This design was run with modified .lib files in place of the original ASAP7 PDK's. Gate delays, capacitances and power were changed (see the excerpt below), so these are not the results of the original ASAP7. The PDK's .lef, .gds and wire RC files are unchanged.

$ cat config.mk
export PLATFORM = asap7
export DESIGN_NAME = sniffer_stream_packer
export DESIGN_NICKNAME = d
export VERILOG_FILES = /design/src/rtl/sniffer_stream_packer.sv
export SDC_FILE = /design/constraint.sdc
export NUM_CORES = 1
export LEC_CHECK = 0
export BUFFER_PORTS_ARGS = -buffer_cell BUFx2_ASAP7_75t_R
export CORE_AREA = 1 1 11.5 13.8
export CORNER = WC
export CTS_BUF_LIST = BUFx16f_ASAP7_75t_R
export CTS_CLUSTER_DIAMETER = 50
export DETAILED_ROUTE_END_ITERATION = 8
export DIE_AREA = 0 0 12.5 14.8
export HOLD_SLACK_MARGIN = 10.0
export PLACE_DENSITY = 0.85
export SYNTH_ARGS = -nofsm -noshare
export SYNTH_HDL_FRONTEND = slang
export SYNTH_SLANG_ARGS = --single-unit
export TNS_END_PERCENT = 1
export WC_NLDM_LIB_FILES = /design/modified/asap7sc7p5t_AO_RVT_SS_nldm_211120.lib /design/modified/asap7sc7p5t_INVBUF_RVT_SS_nldm_220122.lib /design/modified/asap7sc7p5t_OA_RVT_SS_nldm_211120.lib /design/modified/asap7sc7p5t_SIMPLE_RVT_SS_nldm_211120.lib /design/modified/asap7sc7p5t_SEQ_RVT_SS_nldm_220123.lib
$ cat constraint.sdc
# times in ps, capacitances in fF
create_clock -name s_aclk -period 605 [get_ports s_aclk]
set_input_delay 0 -clock s_aclk [delete_from_list [all_inputs] [get_ports s_aclk]]
set_output_delay 0 -clock s_aclk [all_outputs]
set_load 2 [all_outputs]
$ cat src/rtl/sniffer_stream_packer.sv
// Frames capture-FIFO words into header+data packets on a valid/ready stream with tlast.
// Optional trailing XOR checksum word when PACKER_CHECKSUM_EN is defined.
`timescale 1ns/1ps
module sniffer_stream_packer #(
  parameter int          DATA_W    = 64,
  parameter int          BURST_LEN = 16,
  parameter int          TIMEOUT   = 256,
  parameter logic [15:0] MAGIC     = 16'hA55A
) (
  input  logic              s_aclk,
  input  logic              s_aresetn,
  input  logic [DATA_W-1:0] in_data,
  input  logic              in_valid,
  output logic              in_ready,
  output logic [DATA_W-1:0] out_tdata,
  output logic              out_tvalid,
  input  logic              out_tready,
  output logic              out_tlast,
  output logic              pkt_done,
  output logic [2:0]        state_dbg
);

  localparam int CNT_W = $clog2(BURST_LEN + 1);
  localparam int TMR_W = $clog2(TIMEOUT + 1);

  typedef enum logic [2:0] {
    ST_IDLE = 3'd0,
    ST_HDR  = 3'd1,
    ST_DATA = 3'd2,
    ST_LAST = 3'd3,
    ST_CSUM = 3'd4
  } state_t;

  state_t            state;
  logic [DATA_W-1:0] hold;
  logic [CNT_W-1:0]  cnt;
  logic [TMR_W-1:0]  timer;
  logic [15:0]       seq;
  logic [DATA_W-1:0] hdr_word;
`ifdef PACKER_CHECKSUM_EN
  logic [DATA_W-1:0] csum;
`endif

  assign state_dbg = state;

  always_comb begin
    hdr_word = '0;
    hdr_word[DATA_W-1 -: 32] = {MAGIC, seq};
  end

  // Both streams transfer on a rising edge where valid && ready; a raised valid
  // keeps its data/tlast stable until that edge. In DATA the held word is passed
  // only while a new input word is offered, so hold always stays full.
  always_comb begin
    in_ready   = 1'b0;
    out_tvalid = 1'b0;
    out_tdata  = '0;
    out_tlast  = 1'b0;
    case (state)
      ST_IDLE: in_ready = s_aresetn;
      ST_HDR: begin
        out_tvalid = 1'b1;
        out_tdata  = hdr_word;
      end
      ST_DATA: begin
        out_tvalid = in_valid;
        in_ready   = out_tready;
        out_tdata  = hold;
      end
      ST_LAST: begin
        out_tvalid = 1'b1;
        out_tdata  = hold;
`ifdef PACKER_CHECKSUM_EN
        out_tlast  = 1'b0;
`else
        out_tlast  = 1'b1;
`endif
      end
`ifdef PACKER_CHECKSUM_EN
      ST_CSUM: begin
        out_tvalid = 1'b1;
        out_tdata  = csum;
        out_tlast  = 1'b1;
      end
`endif
      default: ;
    endcase
  end

  always_ff @(posedge s_aclk or negedge s_aresetn) begin
    if (!s_aresetn) begin
      state    <= ST_IDLE;
      hold     <= '0;
      cnt      <= '0;
      timer    <= '0;
      seq      <= '0;
      pkt_done <= 1'b0;
`ifdef PACKER_CHECKSUM_EN
      csum     <= '0;
`endif
    end else begin
      pkt_done <= 1'b0;
      case (state)
        ST_IDLE: begin
          if (in_valid) begin
            hold  <= in_data;
            cnt   <= CNT_W'(1);
            timer <= '0;
`ifdef PACKER_CHECKSUM_EN
            csum  <= in_data;
`endif
            state <= ST_HDR;
          end
        end
        ST_HDR: begin
          if (out_tready) state <= (cnt == CNT_W'(BURST_LEN)) ? ST_LAST : ST_DATA;
        end
        ST_DATA: begin
          if (in_valid) begin
            // A word arriving in the expiry cycle keeps the packet open.
            if (out_tready) begin
              hold  <= in_data;
              cnt   <= cnt + CNT_W'(1);
              timer <= '0;
`ifdef PACKER_CHECKSUM_EN
              csum  <= csum ^ in_data;
`endif
              if (cnt == CNT_W'(BURST_LEN - 1)) state <= ST_LAST;
            end
          end else begin
            timer <= timer + TMR_W'(1);
            if (timer == TMR_W'(TIMEOUT - 1)) state <= ST_LAST;
          end
        end
        ST_LAST: begin
          if (out_tready) begin
`ifdef PACKER_CHECKSUM_EN
            state    <= ST_CSUM;
`else
            seq      <= seq + 16'd1;
            pkt_done <= 1'b1;
            state    <= ST_IDLE;
`endif
          end
        end
`ifdef PACKER_CHECKSUM_EN
        ST_CSUM: begin
          if (out_tready) begin
            seq      <= seq + 16'd1;
            pkt_done <= 1'b1;
            state    <= ST_IDLE;
          end
        end
`endif
        default: state <= ST_IDLE;
      endcase
    end
  end

endmodule

$ cat asap7_excerpts/config.mk
# Some lines of asap7/config.mk
# A value set with ?= is a default, which the design's own settings replace.
export DONT_USE_CELLS          = *x1p*_ASAP7* *xp*_ASAP7*
export DONT_USE_CELLS          += SDF* ICG*
export PLACE_DENSITY ?= 0.60
export MIN_ROUTING_LAYER       ?= M2
export MIN_CLK_ROUTING_LAYER   ?= M4
export MAX_ROUTING_LAYER       ?= M7
$ cat asap7_excerpts/tech.lef
# Some lines of asap7/lef/asap7_tech_1x_201209.lef
LAYER M1
  TYPE ROUTING ;
  DIRECTION VERTICAL ;
  PITCH 0.036 ;
  WIDTH 0.018 ;
END M1
LAYER M2
  TYPE ROUTING ;
  DIRECTION HORIZONTAL ;
  WIDTH 0.018 ;
  PITCH 0.045 0.036 ;
END M2
LAYER M3
  TYPE ROUTING ;
  DIRECTION VERTICAL ;
  PITCH 0.036 ;
  WIDTH 0.018 ;
END M3
LAYER M4
  TYPE ROUTING ;
  DIRECTION HORIZONTAL ;
  PITCH 0.048 ;
  WIDTH 0.024 ;
END M4
LAYER M5
  TYPE ROUTING ;
  DIRECTION VERTICAL ;
  PITCH 0.048 ;
  WIDTH 0.024 ;
END M5
LAYER M6
  TYPE ROUTING ;
  DIRECTION HORIZONTAL ;
  PITCH 0.064 ;
  WIDTH 0.032 ;
END M6
LAYER M7
  TYPE ROUTING ;
  DIRECTION VERTICAL ;
  PITCH 0.064 ;
  WIDTH 0.032 ;
  TYPE ROUTING ;
  DIRECTION VERTICAL ;
END M7
# Some lines of asap7/lef/asap7sc7p5t_28_R_1x_220121a.lef
SITE asap7sc7p5t
  CLASS CORE ;
  SIZE 0.054 BY 0.270 ;
END asap7sc7p5t
$ cat asap7_excerpts/setRC.tcl
# Some lines of asap7/setRC.tcl
# kohm/um and fF/um, for estimates until the routed wires are extracted.
set_layer_rc -layer M2 -resistance 4.62311E-02 -capacitance 1.84542E-01
set_layer_rc -layer M3 -resistance 3.63251E-02 -capacitance 1.53955E-01
set_layer_rc -layer M4 -resistance 2.03083E-02 -capacitance 1.89434E-01
set_layer_rc -layer M5 -resistance 1.93005E-02 -capacitance 1.71593E-01
set_layer_rc -layer M6 -resistance 1.18619E-02 -capacitance 1.76146E-01
set_layer_rc -layer M7 -resistance 1.25311E-02 -capacitance 1.47030E-01
set_wire_rc -signal -resistance 3.23151E-02 -capacitance 1.73323E-01
set_wire_rc -clock -resistance 5.13971E-02 -capacitance 1.44549E-01
$ cat asap7_excerpts/modified/cells.lib
/* Modified .lib (not the original ASAP7 values) */
/* An excerpt, not the whole library; the values are the modified ones that the flow read. It holds,
   for a selection of cell families, the type with the most total area after synthesis of the first
   run. It also covers part of the worst setup path after synthesis of the first run. Delay tables
   are given for some arcs of that path, cut to the rows and columns near its slews and loads. Where
   several tables fit an arc's edges, the slowest sets its delay; tables that set no delay on this
   path are left out. Further tables are examples, with their first few index points only. All files
   have the units and conditions of the first. Other cells, attributes and tables are omitted. */
/* /design/modified/asap7sc7p5t_AO_RVT_SS_nldm_211120.lib (modified) */
library (asap7sc7p5t_AO_RVT_SS_nldm_211120) {
  delay_model : table_lookup;
  capacitive_load_unit (1,ff);
  leakage_power_unit : "1pW";
  time_unit : "1ps";
  voltage_unit : "1V";
  nom_voltage : 0.63;
  lu_table_template (delay_template_7x7_x1) {
    variable_1 : input_net_transition;
    variable_2 : total_output_net_capacitance;
  }
  power_lut_template (power_template_7x7_x1) {
    variable_1 : input_transition_time;
    variable_2 : total_output_net_capacitance;
  }
  cell (AO21x1_ASAP7_75t_R) {
    area : 0.08748;
    leakage_power () {
      value : 1372.19;
    }
    pin (Y) {
      direction : output;
      function : "(A1 * A2) + (B)";
      max_capacitance : 46.08;
      timing () {
        related_pin : "A1";
        timing_sense : positive_unate;
        timing_type : combinational;
        cell_rise (delay_template_7x7_x1) {
          index_1 ("5, 10, 20");
          index_2 ("0.72, 1.44, 2.88");
          values ( \
            "29.4365, 35.7004, 47.2409", \
            "30.9428, 37.2104, 48.7493", \
            "33.8563, 40.083, 51.6257" \
          );
        }
      }
      internal_power () {
        related_pin : "B";
        when : "(!A1 * !A2)";
        rise_power (power_template_7x7_x1) {
          index_1 ("5, 10, 20");
          index_2 ("0.72, 1.44, 2.88");
          values ( \
            "0.0586229, 0.060546, 0.0620157", \
            "0.0569247, 0.0589223, 0.0605308", \
            "0.0538026, 0.05557, 0.0575713" \
          );
        }
      }
    }
    pin (A1) {
      direction : input;
      capacitance : 0.607117;
    }
    pin (A2) {
      direction : input;
      capacitance : 0.623337;
    }
    pin (B) {
      direction : input;
      capacitance : 0.624386;
    }
  }
}
/* /design/modified/asap7sc7p5t_INVBUF_RVT_SS_nldm_220122.lib (modified) */
library (asap7sc7p5t_INVBUF_RVT_SS_nldm_211120) {
  lu_table_template (delay_template_7x7_x1) {
    variable_1 : input_net_transition;
    variable_2 : total_output_net_capacitance;
  }
  cell (BUFx2_ASAP7_75t_R) {
    area : 0.0729;
    leakage_power () {
      value : 961.809;
    }
    pin (Y) {
      direction : output;
      function : "A";
      max_capacitance : 92.16;
      timing () {
        related_pin : "A";
        timing_sense : positive_unate;
        timing_type : combinational;
        cell_rise (delay_template_7x7_x1) {
          index_1 ("5, 10");
          index_2 ("1.44, 2.88, 5.76");
          values ( \
            "32.2174, 39.2103, 51.9623", \
            "34.7215, 41.7458, 54.3666" \
          );
        }
      }
    }
    pin (A) {
      direction : input;
      capacitance : 0.65845;
    }
  }
  cell (INVx1_ASAP7_75t_R) {
    area : 0.04374;
    leakage_power () {
      value : 360.651;
    }
    pin (Y) {
      direction : output;
      function : "!A";
      max_capacitance : 46.08;
      timing () {
        related_pin : "A";
        timing_sense : negative_unate;
        timing_type : combinational;
        cell_rise (delay_template_7x7_x1) {
          index_1 ("5, 10, 20");
          index_2 ("0.72, 1.44, 2.88");
          values ( \
            "8.04818, 11.8449, 19.3417", \
            "9.48146, 13.3043, 20.8098", \
            "12.3201, 16.2233, 23.7456" \
          );
        }
      }
    }
    pin (A) {
      direction : input;
      capacitance : 0.729245;
    }
  }
}
/* /design/modified/asap7sc7p5t_OA_RVT_SS_nldm_211120.lib (modified) */
library (asap7sc7p5t_OA_RVT_SS_nldm_211120) {
  lu_table_template (delay_template_7x7_x1) {
    variable_1 : input_net_transition;
    variable_2 : total_output_net_capacitance;
  }
  cell (OAI22x1_ASAP7_75t_R) {
    area : 0.1458;
    leakage_power () {
      value : 1493.66;
    }
    pin (Y) {
      direction : output;
      function : "(!A1 * !A2) + (!B1 * !B2)";
      max_capacitance : 46.08;
      timing () {
        related_pin : "A1";
        timing_sense : negative_unate;
        timing_type : combinational;
        cell_rise (delay_template_7x7_x1) {
          index_1 ("5, 10, 20");
          index_2 ("0.72, 1.44, 2.88");
          values ( \
            "12.4514, 16.3046, 23.8514", \
            "13.4162, 17.3113, 24.9142", \
            "15.3191, 19.1952, 26.8762" \
          );
        }
      }
    }
    pin (A1) {
      direction : input;
      capacitance : 0.907463;
    }
    pin (A2) {
      direction : input;
      capacitance : 1.03481;
    }
    pin (B1) {
      direction : input;
      capacitance : 0.82816;
    }
    pin (B2) {
      direction : input;
      capacitance : 0.955392;
    }
  }
}
/* /design/modified/asap7sc7p5t_SIMPLE_RVT_SS_nldm_211120.lib (modified) */
library (asap7sc7p5t_SIMPLE_RVT_SS_nldm_211120) {
  lu_table_template (delay_template_7x7_x1) {
    variable_1 : input_net_transition;
    variable_2 : total_output_net_capacitance;
  }
  power_lut_template (power_template_7x7_x1) {
    variable_1 : input_transition_time;
    variable_2 : total_output_net_capacitance;
  }
  cell (AND2x2_ASAP7_75t_R) {
    area : 0.08748;
    leakage_power () {
      value : 1084.06;
    }
    pin (Y) {
      direction : output;
      function : "(A * B)";
      max_capacitance : 92.16;
      timing () {
        related_pin : "A";
        timing_sense : positive_unate;
        timing_type : combinational;
        cell_rise (delay_template_7x7_x1) {
          index_1 ("5, 10");
          index_2 ("1.44, 2.88");
          values ( \
            "33.7146, 40.4748", \
            "35.4136, 42.1704" \
          );
        }
      }
    }
    pin (A) {
      direction : input;
      capacitance : 0.57727;
    }
    pin (B) {
      direction : input;
      capacitance : 0.632601;
    }
  }
  cell (NAND2x1_ASAP7_75t_R) {
    area : 0.08748;
    leakage_power () {
      value : 836.318;
    }
    pin (Y) {
      direction : output;
      function : "(!A) + (!B)";
      max_capacitance : 46.08;
      timing () {
        related_pin : "A";
        timing_sense : negative_unate;
        timing_type : combinational;
        cell_rise (delay_template_7x7_x1) {
          index_1 ("5, 10");
          index_2 ("0.72, 1.44, 2.88");
          values ( \
            "12.6808, 16.7017, 24.5741", \
            "14.0737, 18.1291, 26.0342" \
          );
        }
      }
    }
    pin (A) {
      direction : input;
      capacitance : 0.887903;
    }
    pin (B) {
      direction : input;
      capacitance : 0.887466;
    }
  }
  cell (NOR2x1_ASAP7_75t_R) {
    area : 0.08748;
    leakage_power () {
      value : 608.639;
    }
    pin (Y) {
      direction : output;
      function : "(!A * !B)";
      max_capacitance : 46.08;
      timing () {
        related_pin : "A";
        timing_sense : negative_unate;
        timing_type : combinational;
        cell_rise (delay_template_7x7_x1) {
          index_1 ("5, 10");
          index_2 ("0.72, 1.44");
          values ( \
            "14.9208, 19.8964", \
            "16.6672, 21.6797" \
          );
        }
      }
      internal_power () {
        related_pin : "B";
        rise_power (power_template_7x7_x1) {
          index_1 ("5, 10, 20");
          index_2 ("0.72, 1.44");
          values ( \
            "0.103857, 0.105368", \
            "0.101072, 0.102885", \
            "0.0988256, 0.100301" \
          );
        }
      }
    }
    pin (A) {
      direction : input;
      capacitance : 1.01542;
    }
    pin (B) {
      direction : input;
      capacitance : 1.03211;
    }
  }
  cell (OR3x1_ASAP7_75t_R) {
    area : 0.08748;
    leakage_power () {
      value : 1033.5;
    }
    pin (Y) {
      direction : output;
      function : "(A) + (B) + (C)";
      max_capacitance : 46.08;
      timing () {
        related_pin : "A";
        timing_sense : positive_unate;
        timing_type : combinational;
        cell_fall (delay_template_7x7_x1) {
          index_1 ("40, 80, 160");
          index_2 ("0.72, 1.44");
          values ( \
            "55.1106, 61.315", \
            "65.7516, 72.4792", \
            "80.544, 87.2396" \
          );
        }
      }
    }
    pin (A) {
      direction : input;
      capacitance : 0.527212;
    }
    pin (B) {
      direction : input;
      capacitance : 0.490467;
    }
    pin (C) {
      direction : input;
      capacitance : 0.490967;
    }
  }
  cell (OR4x1_ASAP7_75t_R) {
    area : 0.10206;
    pin (Y) {
      direction : output;
      function : "(A) + (B) + (C) + (D)";
      max_capacitance : 46.08;
      timing () {
        related_pin : "B";
        timing_sense : positive_unate;
        timing_type : combinational;
        cell_fall (delay_template_7x7_x1) {
          index_1 ("20, 40, 80, 160");
          index_2 ("0.72, 1.44");
          values ( \
            "63.5581, 70.7044", \
            "68.0783, 75.211", \
            "76.9023, 84.2034", \
            "89.8715, 97.3468" \
          );
        }
      }
    }
    pin (A) {
      direction : input;
      capacitance : 0.531828;
    }
    pin (B) {
      direction : input;
      capacitance : 0.489485;
    }
    pin (C) {
      direction : input;
      capacitance : 0.485619;
    }
    pin (D) {
      direction : input;
      capacitance : 0.503948;
    }
  }
  cell (OR5x1_ASAP7_75t_R) {
    area : 0.11664;
    pin (Y) {
      direction : output;
      function : "(A) + (B) + (C) + (D) + (E)";
      max_capacitance : 46.08;
      timing () {
        related_pin : "E";
        timing_sense : positive_unate;
        timing_type : combinational;
        cell_fall (delay_template_7x7_x1) {
          index_1 ("10, 20, 40");
          index_2 ("0.72, 1.44");
          values ( \
            "81.1363, 89.1524", \
            "83.2961, 91.298", \
            "86.7803, 94.778" \
          );
        }
      }
    }
    pin (A) {
      direction : input;
      capacitance : 0.463736;
    }
    pin (B) {
      direction : input;
      capacitance : 0.417349;
    }
    pin (C) {
      direction : input;
      capacitance : 0.415866;
    }
    pin (D) {
      direction : input;
      capacitance : 0.417095;
    }
    pin (E) {
      direction : input;
      capacitance : 0.452803;
    }
  }
  cell (OR5x2_ASAP7_75t_R) {
    area : 0.13122;
    pin (Y) {
      direction : output;
      function : "(A) + (B) + (C) + (D) + (E)";
      max_capacitance : 92.16;
      timing () {
        related_pin : "E";
        timing_sense : positive_unate;
        timing_type : combinational;
        cell_fall (delay_template_7x7_x1) {
          index_1 ("10, 20, 40");
          index_2 ("2.88, 5.76");
          values ( \
            "108.473, 122.703", \
            "110.665, 124.935", \
            "114.192, 128.422" \
          );
        }
      }
    }
    pin (A) {
      direction : input;
      capacitance : 0.463083;
    }
    pin (B) {
      direction : input;
      capacitance : 0.41479;
    }
    pin (C) {
      direction : input;
      capacitance : 0.413204;
    }
    pin (D) {
      direction : input;
      capacitance : 0.415454;
    }
    pin (E) {
      direction : input;
      capacitance : 0.4517;
    }
  }
  cell (TIEHIx1_ASAP7_75t_R) {
    area : 0.04374;
    leakage_power () {
      value : 0.552975;
    }
    pin (H) {
      direction : output;
      function : "1";
    }
  }
  cell (XOR2x2_ASAP7_75t_R) {
    area : 0.16038;
    leakage_power () {
      value : 2567.39;
    }
    pin (Y) {
      direction : output;
      function : "(A * !B) + (!A * B)";
      max_capacitance : 92.16;
      timing () {
        related_pin : "B";
        timing_sense : negative_unate;
        timing_type : combinational;
        when : "A";
        cell_rise (delay_template_7x7_x1) {
          index_1 ("20, 40");
          index_2 ("1.44, 2.88, 5.76");
          values ( \
            "52.7588, 58.6821, 68.8788", \
            "59.334, 65.2409, 75.4546" \
          );
        }
      }
    }
    pin (A) {
      direction : input;
      capacitance : 0.838782;
    }
    pin (B) {
      direction : input;
      capacitance : 0.892144;
    }
  }
}
/* /design/modified/asap7sc7p5t_SEQ_RVT_SS_nldm_220123.lib (modified) */
library (asap7sc7p5t_SEQ_RVT_SS_nldm_220123) {
  lu_table_template (delay_template_7x7) {
    variable_1 : input_net_transition;
    variable_2 : total_output_net_capacitance;
  }
  power_lut_template (passive_power_template_7x1) {
    variable_1 : input_transition_time;
  }
  cell (DFFASRHQNx1_ASAP7_75t_R) {
    area : 0.37908;
    leakage_power () {
      value : 3043.34;
    }
    pin (QN) {
      direction : output;
      function : "IQN";
      max_capacitance : 46.08;
      timing () {
        related_pin : "CLK";
        timing_sense : non_unate;
        timing_type : rising_edge;
        cell_fall (delay_template_7x7) {
          index_1 ("5, 10, 20");
          index_2 ("1.44, 2.88, 5.76");
          values ( \
            "112.123, 129.868, 155.555", \
            "114.439, 132.188, 157.858", \
            "119.037, 136.791, 162.473" \
          );
        }
      }
    }
    pin (CLK) {
      direction : input;
      capacitance : 0.572856;
      internal_power () {
        when : "(!D * !RESETN * !SETN * !QN)";
        rise_power (passive_power_template_7x1) {
          index_1 ("5, 10, 20");
          values ( \
            "0.123115, 0.122204, 0.120759" \
          );
        }
      }
    }
    pin (D) {
      direction : input;
      capacitance : 0.696711;
    }
    pin (RESETN) {
      direction : input;
      capacitance : 0.929313;
    }
    pin (SETN) {
      direction : input;
      capacitance : 1.35486;
    }
    ff (IQN,IQNN) {
      clear : "!SETN";
      clocked_on : "CLK";
      next_state : "!D";
      preset : "!RESETN";
    }
  }
}
# results with the modified .lib
## Use of the excerpt's cells after synthesis of the first run

Cells by type:

| cell type | count | area of all instances (µm²) |
|---|---|---|
| DFFASRHQNx1 | 97 | 36.771 |
| NOR2x1 | 103 | 9.010 |
| AO21x1 | 76 | 6.648 |
| OAI22x1 | 16 | 2.333 |
| XOR2x2 | 12 | 1.925 |
| BUFx2 | 22 | 1.604 |
| AND2x2 | 16 | 1.400 |
| OR3x1 | 12 | 1.050 |
| INVx1 | 21 | 0.919 |
| OR4x1 | 7 | 0.714 |
| NAND2x1 | 6 | 0.525 |
| OR5x1 | 2 | 0.233 |
| OR5x2 | 1 | 0.131 |
| TIEHIx1 | 1 | 0.044 |
| types not in the excerpt (12) | 61 | 6.474 |
| total | 453 | 69.780 |

## Worst setup path after synthesis of the first run, arc by arc

Ideal clock, no wire load.

- Path type: register to register
- Clock arrival at the launching flip-flop: 0.0 ps

Arcs:

| cell type | timing arc | edges | input transition (ps) | load (fF) | arc delay (ps) | output arrival (ps) |
|---|---|---|---|---|---|---|
| DFFASRHQNx1 | CLK -> QN | rise -> fall | 0.0 | 2.74 | 125.8 | 125.8 |
| OR3x1 | A -> Y | fall -> fall | 73.2 | 0.95 | 66.1 | 191.9 |
| OR5x2 | E -> Y | fall -> fall | 25.8 | 3.15 | 113.0 | 304.9 |
| OR4x1 | B -> Y | fall -> fall | 48.7 | 0.96 | 72.3 | 377.3 |
| OR5x1 | E -> Y | fall -> fall | 30.1 | 0.88 | 86.9 | 464.1 |
| XOR2x2 | B -> Y | fall -> rise | 32.8 | 0.70 | 53.9 | 518.1 |

- Arrival time: 518.1 ps
- Data required time: 561.8 ps
- Path slack: 43.7 ps

# results with the modified .lib
==> results of run 1 <==
how the worst max path moves through the flow:
stage | depth (start not counted) | end | from
after floorplan | 5 | seq[15] | seq[0]
after global placement | 5 | seq[15] | seq[2]
after detailed placement | 5 | seq[15] | seq[2]
after CTS | 4 | out_tdata[33] | state_dbg[1]
after global routing | 5 | seq[15] | seq[2]
final | 5 | seq[15] | seq[2]
per-layer routing:
layer / global-route usage (%) / vias to the layer above
M4: 3.87 / 96
M3: 24.7 / 404
M7: 0 / -
M2: 21.6 / 3088
M6: 0 / 0
M5: 3.41 / 0
M1: - / 2127
stage by stage:
stage / std cells / cell area [sq um] / util (%) / setup slack (ps)
after floorplan: 549 / 74.0 / - / 43.7
after global placement: 764 / 85.9 / 65.0 / 43.3
after detailed placement: 764 / 85.9 / 65.0 / 34.8
after CTS: 906 / 98.9 / 74.8 / 13.8
after global routing: 907 / 99.0 / 74.8 / 16.1
final: 907 / 99.0 / 74.8 / 22.0
power groups by stage:
stage                     Combinational (mW)  Clock [mW]  Sequential, mW
after detailed placement               0.366           0           0.202
after global routing                   0.401       0.174           0.207
after global placement                 0.361           0           0.200
after CTS                              0.380       0.169           0.201
final                                  0.384       0.168           0.202
after floorplan                        0.263           0           0.195
critical path, cell delays in order, from the launching register on:
cell	delay (ps)
DFFASRHQNx1	136
OR3x1	66
OR5x2	118
OR4x1	77
OR5x1	91
XOR2x2	56
flip-flops by register name, summed over array words and instances (netlist names):
register	flops
cnt	5
hold	64
state_dbg	2
seq	16
pkt_done	1
timer	9
placed cells by master (no fill, tap or decap):
cell type	count
BUFx2	268
NOR2x1	103
DFFASRHQNx1	97
TIEHIx1	97
AO21x1	76
INVx1	22
OAI22x1	16
AND2x2	16
OA21x2	15
OR3x1	12
XOR2x2	12
OAI21x1	11
BUFx16f	10
OR4x1	7
AND3x1	6
NAND2x1	5
OR2x2	5
AO32x1	4
AND4x1	4
XNOR2x2	4
OR4x2	3
INVx2	3
BUFx6f	3
AOI21x1	2
OR5x1	2
BUFx8	2
NAND2x2	1
OR5x2	1
OR2x4	1
TIELOx1	1
INVx3	1
INVx5	1
BUFx10	1
BUFx5	1
final cells by class:
cell class                      instances  area (sq um)  area share, %
Tie cell                               98          4.29           4.33
Clock buffer                           10          3.21           3.24
Timing Repair Buffer                  275          20.6           20.9
Inverter                               21         0.919          0.928
Sequential cell                        97          36.8           37.1
Tap cell                               94          2.74           2.77
Clock inverter                          6         0.394          0.398
Multi-Input combinational cell        306          30.0           30.3
cell families after synthesis:
family                 count (synthesis)  share of synthesized area, %
AO/OA/AOI/OAI                        124                          17.9
XOR/XNOR                              16                          3.68
buffers and inverters                 48                          4.24
flip-flops                            97                          52.7
other                                  2                         0.125
AND/OR/NAND/NOR                      166                          21.4
timing repair:
action                                 4_1_cts  5_1_grt
cloned                                       0        0
hold buffers                               126        1
endpoints found under the hold margin      121        1
setup endpoints to repair                   15        8
==> results.json, run 1 <==
{
  "regToRegStartpoint": "seq[2]",
  "combPwrFrac_pct": 50.9,
  "clkPwrFrac_pct": 22.3,
  "drt-pass1-iter-count": 4,
  "r2r-end": "seq[15]",
  "clkLatencyLatePin_ps": 98,
  "max_cap_violations": 0,
  "dpl.hpwl_um": 1050,
  "grt_overflow": 0,
  "power.share.sequential_pct": 26.8,
  "min-delay-start": "in_data[54]",
  "ant_nets": 0,
  "synth_top_area_share_pct": 52.7,
  "start_util_pct": 52.8,
  "grt_pass1_vias": 5665,
  "wl_um": 1630,
  "synth_largest_area_cell": "DFFASRHQNx1",
  "ys.flop_type": "DFFASRHQNx1",
  "cts_tree": "built",
  "p_total_uw": 754,
  "drc": 0,
  "power_density_nw_per_um2": 7620,
  "cts_max_path_buffers": 2,
  "synth_commonest_cells": "NOR2x1, DFFASRHQNx1, AO21x1",
  "min_path_type": "primary input to flop",
  "synth_area_leaders": "DFFASRHQNx1, NOR2x1, AO21x1",
  "ioPinCount": 139,
  "postSynthCellCount": 453,
  "seq_area_frac_synth_pct": 52.7,
  "synth.distinct_cells": 26,
  "crit_type": "flop to flop",
  "postCtsSetupRepairBufs": 0,
  "rsz0062_at_grt": "false",
  "clock_sinks": 97,
  "wl_m4_um": 166,
  "grt_pass1_wl_um": 2610,
  "n_antenna_cell": 0,
  "synth.most_common_cell": "NOR2x1",
  "clock-skew-final_ps": 7.93,
  "highest_layer": "M5",
  "min_to": "hold[54]",
  "final_nets": 876,
  "dieArea_sq_um": 185,
  "die_w_um": 12.5,
  "min_path_cells": 4,
  "p_switching_uw": 354,
  "syn_avg_cell_area_sq_um": 0.154,
  "grt_usage_pct": 11.0,
  "syn_to_final_growth_pct": 41.9,
  "min_period_ps": 583,
  "drive_gt1_share_pct": 42.8,
  "hold_violations": 0,
  "maxSlewViolCount": 0,
  "arrival_ps": 643,
  "syn_area_sq_um": 69.8,
  "fmax_mhz": 1720,
  "required_ps": 665,
  "die_y_um": 14.8,
  "rows": 47,
  "path_clk_slew_ps": 26,
  "drtIter0Drc": 99,
  "viasPerCell": 6.30,
  "power_leakage_nw": 598,
  "swShare_pct": 46.9,
  "r2r_slack_ps": 22,
  "cp_max_fo": 5,
  "wl_m2_um": 487,
  "fin_crit_sh_pct": 96.4,
  "p_int_uw": 400,
  "synth-seq-cells": 97,
  "ys.warnings.count": 1,
  "synth-async-reset-ratio_pct": 100,
  "via_count": 5715,
  "core-area_sq_um": 132,
  "root_buffer": "BUFx16f",
  "setup_violations": 0,
  "htreeDepth": 3,
  "setup_tns_ps": 0,
  "wire_per_inst_um": 1.79,
  "gp_congestion": 0.549,
  "ir_drop_uv": 3770,
  "status": "finished clean",
  "relSlewSlack_pct": 32.5,
  "cp-end-kind": "flop",
  "numCtsBuffers": 9,
  "critPathLaunchType": "flop",
  "io_buffers": 137,
  "holdWs_ps": 11.6,
  "fillCellCount": 582,
  "wl_m3_um": 885,
  "reg2regPathDepth": 5,
  "max_slew.worst_pin.slew_ps": 216,
  "grt_max_degree": 59
}
Note: power is estimated with default switching activity, not from simulation.
==> run 2, diff against run 1 <==
Settings changed: PLACE_DENSITY 0.85 to 0.87.
# results with the modified .lib
==> run 2 against run 1 <==
Cell count unchanged. Register-to-register slack better by 6 ps. Count of clock-buffer cells in the layout unchanged. Critical path type unchanged. Largest power group unchanged.
==> results.json, run 2 (same netlist as run 1, synthesis figures left out) <==
{
  "dieArea_sq_um": 185,
  "postCtsSetupRepairBufs": 0,
  "ant_nets": 0,
  "grt_pass1_wl_um": 2640,
  "grt_overflow": 0,
  "start_util_pct": 52.8,
  "final_nets": 877,
  "min_path_type": "primary input to flop",
  "clkPwrFrac_pct": 22.1,
  "status": "finished clean",
  "syn_to_final_growth_pct": 41.9,
  "largest_registers": "hold (64), seq (16), timer (9)",
  "cp-startpoint": "seq[2]",
  "crit_end": "seq[15]",
  "r2r-end": "seq[15]",
  "power.share.sequential_pct": 26.7,
  "rows": 47,
  "hold_violations": 0,
  "drt-pass1-iter-count": 4,
  "regToRegStartpoint": "seq[2]",
  "die_y_um": 14.8,
  "reg2regPathDepth": 5,
  "critPathLaunchType": "flop",
  "dpl.hpwl_um": 1090,
  "numCtsBuffers": 9,
  "grt_usage_pct": 11.1,
  "max_flop_register": "hold",
  "wl_m2_um": 494,
  "drc": 0,
  "cp-end-kind": "flop",
  "viasPerCell": 6.32,
  "drive_gt1_share_pct": 42.8,
  "largest_register_ffs": 64,
  "htreeDepth": 3,
  "cp_max_fo": 5,
  "max_slew.worst_pin.slew_ps": 230,
  "cts_tree": "built",
  "root_buffer": "BUFx16f",
  "max_cap_violations": 0,
  "n_antenna_cell": 0,
  "final_common_cell": "BUFx2",
  "crit_type": "flop to flop",
  "p_total_uw": 758,
  "cts_max_path_buffers": 2,
  "ir_drop_uv": 4340,
  "fillCellCount": 545,
  "combPwrFrac_pct": 51.2,
  "wl_um": 1670,
  "required_ps": 665,
  "io_buffers": 137,
  "via_count": 5730,
  "slowest_stage": "DFFASRHQNx1",
  "multiInputGateArea_sq_um": 30.0,
  "wire_per_inst_um": 1.85,
  "setup_tns_ps": 0,
  "p_switching_uw": 356,
  "gp_congestion": 0.581,
  "power_leakage_nw": 601,
  "critPathMaxStageDelay_ps": 135,
  "fin_crit_sh_pct": 95.4,
  "clock-skew-final_ps": 7.80,
  "drtIter0Drc": 154,
  "regArea_sq_um": 36.8,
  "clkLatencyLatePin_ps": 98,
  "worstPathCellList": "OR3x1 -> OR5x2 -> OR4x1 -> OR5x1 -> XOR2x2",
  "path_clk_slew_ps": 25,
  "die_w_um": 12.5,
  "clock_sinks": 97,
  "grt_pass1_vias": 5663,
  "swShare_pct": 46.9,
  "core-area_sq_um": 132,
  "relSlewSlack_pct": 28.1,
  "fmax_mhz": 1730,
  "rsz0062_at_grt": "false",
  "grt_max_degree": 62,
  "wl_m4_um": 175,
  "wl_m3_um": 919,
  "arrival_ps": 637,
  "r2r_slack_ps": 28,
  "ioPinCount": 139,
  "layout_common_cells": "BUFx2, NOR2x1, DFFASRHQNx1, TIEHIx1, AO21x1",
  "cts_hold_buf": 126,
  "maxSlewViolCount": 0,
  "p_int_uw": 402,
  "power_density_nw_per_um2": 7660,
  "min_period_ps": 577,
  "setup_violations": 0
}
## run 2: layout make-up
cell class,count,share of cell area (%)
flip-flops and latches,97,37.1
multi-input cells,306,30.3
repair buffers,276,21.0
tie cells,98,4.33
clock buffers,10,3.24
well taps,94,2.77
inverters,21,0.927
clock inverters,5,0.353
## run 2: worst min path at each step
| stage | startpoint | endpoint | cells past startpoint |
|---|---|---|---|
| floorplan | s_aresetn | cnt[0] | 0 |
| global placement | s_aresetn | hold[0] | 1 |
| detailed placement | s_aresetn | hold[0] | 1 |
| CTS | in_data[54] | hold[54] | 4 |
| global route | in_data[54] | hold[54] | 4 |
| finish | in_data[54] | hold[54] | 4 |
## run 2: power groups by stage
stage	sequential [mW]	clock [mW]	combinational, mW
after floorplan	0.195	0	0.263
after global placement	0.199	0	0.364
after detailed placement	0.202	0	0.369
after CTS	0.201	0.169	0.383
after global routing	0.206	0.173	0.405
final	0.202	0.168	0.388
## run 2: routing by layer
layer  share of wire [%]  track usage (%)
M7                     0                0
M6                     0                0
M5                   5.1             3.52
M4                    10             3.49
M3                    55             25.1
M2                    30             21.9
## run 2: stage by stage
step,cells,instance area (sq um),hold WS [ps],utilization [%],worst slack [ps]
after floorplan,549,74.0,-35.3,-,43.7
after global placement,766,86.2,42.8,65.2,41.4
after detailed placement,766,86.2,44.0,65.2,36.1
after CTS,907,99.0,10.4,74.9,28.8
after global routing,907,99.0,11.1,74.9,21.8
final,907,99.0,11.6,74.9,27.9
## run 2: worst max-delay path: cells and delay by family (launching register included)
family / cells / cell delay (ps)
flops: 1 / 135
simple gates: 4 / 348
xor+xnor: 1 / 55
==> run 3, diff against run 2 <==
Settings changed: SETUP_SLACK_MARGIN set to 30.0.
# results with the modified .lib
==> run 3 against run 2 <==
Global-route usage is the same. Worst hold slack lost 0.31 ps. Clock skew hardly changed. Cell area increased by 0.13%. Critical path type unchanged. Largest cell class unchanged.
==> results.json, run 3 (same netlist as run 1, synthesis figures left out) <==
{
  "p_int_uw": 402,
  "place_ws_ps": 36.1,
  "grt_overflow": 0,
  "rows": 47,
  "min-delay-start": "in_data[52]",
  "final_nets": 878,
  "ant_nets": 0,
  "arrival_ps": 623,
  "drtIter0Drc": 153,
  "combPwrFrac_pct": 51.3,
  "max_cap_violations": 0,
  "clkLatencyLatePin_ps": 99,
  "layout_common_cells": "BUFx2, NOR2x1, DFFASRHQNx1, TIEHIx1, AO21x1",
  "drt-pass1-iter-count": 4,
  "largest_register_ffs": 64,
  "ir_drop_uv": 4360,
  "wire_per_inst_um": 1.85,
  "fmax_mhz": 1770,
  "worstPathCellList": "OR3x1 -> OR5x2 -> OR4x1 -> OR5x1 -> XOR2x2",
  "wl_m2_um": 501,
  "final_util_pct": 75.0,
  "dieArea_sq_um": 185,
  "ioPinCount": 139,
  "cp-end-kind": "flop",
  "n_antenna_cell": 0,
  "grt_max_degree": 62,
  "r2r_slack_ps": 42,
  "via_count": 5728,
  "maxSlewViolCount": 0,
  "crit_type": "flop to flop",
  "gp_congestion": 0.581,
  "cp_max_fo": 5,
  "regArea_sq_um": 36.8,
  "dp_cells": 766,
  "required_ps": 665,
  "power_leakage_nw": 601,
  "wl_m3_um": 921,
  "grt_usage_pct": 11.1,
  "swShare_pct": 47.0,
  "final_area_sq_um": 99.2,
  "viasPerCell": 6.31,
  "setup_ws_ps": 41.6,
  "wl_m4_um": 168,
  "drc": 0,
  "htreeDepth": 3,
  "power_density_nw_per_um2": 7660,
  "critPathTopFamily": "simple AND/OR/NAND/NOR gates",
  "max_slew.worst_pin.slew_ps": 234,
  "max_flop_register": "hold",
  "min_period_ps": 563,
  "cp-startpoint": "seq[1]",
  "core-area_sq_um": 132,
  "wl_um": 1680,
  "min_path_type": "primary input to flop",
  "holdWs_ps": 11.2,
  "p_switching_uw": 357,
  "cts_max_path_buffers": 2,
  "relSlewSlack_pct": 27.0,
  "multiInputGateArea_sq_um": 30.0,
  "grt_pass1_wl_um": 2640,
  "slowest_stage": "DFFASRHQNx1",
  "hold_violations": 0,
  "syn_to_final_growth_pct": 42.1,
  "power.share.sequential_pct": 26.6,
  "path_clk_slew_ps": 26,
  "clock_sinks": 97,
  "fin_crit_sh_pct": 93.1,
  "p_total_uw": 760,
  "largest_registers": "hold (64), seq (16), timer (9)",
  "finalNonFillerCells": 908,
  "start_util_pct": 52.8,
  "root_buffer": "BUFx16f",
  "rsz0062_at_grt": "false",
  "numCtsBuffers": 9,
  "dpl_cell_area_sq_um": 86.2,
  "clock-skew-final_ps": 7.82,
  "cts_tree": "built",
  "setup_tns_ps": 0,
  "clkPwrFrac_pct": 22.1,
  "drive_gt1_share_pct": 43.0,
  "fillCellCount": 542,
  "dpl.hpwl_um": 1090,
  "regToRegStartpoint": "seq[1]",
  "die_w_um": 12.5,
  "status": "finished clean",
  "grt_pass1_vias": 5666,
  "io_buffers": 137,
  "critPathLaunchType": "flop",
  "setup_violations": 0,
  "die_y_um": 14.8,
  "critPathMaxStageDelay_ps": 123,
  "final_common_cell": "BUFx2",
  "critPathBufInv": 0
}
run 3: layout make-up:
type | count | area share [%]
Clock buffer | 10 | 3.23
Clock inverter | 5 | 0.353
Inverter | 21 | 0.926
Multi-Input combinational cell | 306 | 30.3
Sequential cell | 97 | 37.1
Tap cell | 94 | 2.76
Tie cell | 98 | 4.32
Timing Repair Buffer | 277 | 21.1
run 3: path summary, 6_finish.rpt:
check	depth (start not counted)	end
worst max-delay path	5	seq[15]
worst min-delay path	4	hold[52]
worst max register to register	5	seq[15]
worst min register to register	1	timer[7]
max in group asynchronous	4	hold[41]
min in group asynchronous	4	hold[0]
run 3: what timing repair did:
action                                  in CTS  in global routing
pin swaps                                    0                  0
hold buffers                               126                  0
hold endpoints to repair                   129                  0
setup buffers                                1                  0
endpoints found under the setup margin       1                  5
run 3: routing by layer:
layer	up-vias	global-route usage (%)	part of all wire (%)
M1	2130	-	-
M3	434	25.1	55
M6	0	0	0
M5	0	3.52	5.1
M7	-	0	0
M4	104	3.49	10
M2	3060	22.0	30
run 3: power by group through the flow:
stage | logic [mW] | registers [mW] | clock network (mW)
2_1_floorplan | 0.263 | 0.195 | 0
3_5_place_dp | 0.369 | 0.202 | 0
3_3_place_gp | 0.364 | 0.199 | 0
5_1_grt | 0.407 | 0.206 | 0.173
6_report | 0.390 | 0.202 | 0.168
4_1_cts | 0.385 | 0.200 | 0.169
run 3: worst register-to-register path, delay by kind of cell, from the launching register on:
family,cells,stage delay (ps)
xor gates and xnor gates,1,55
DFF,1,123
and+or+nand+nor,4,347
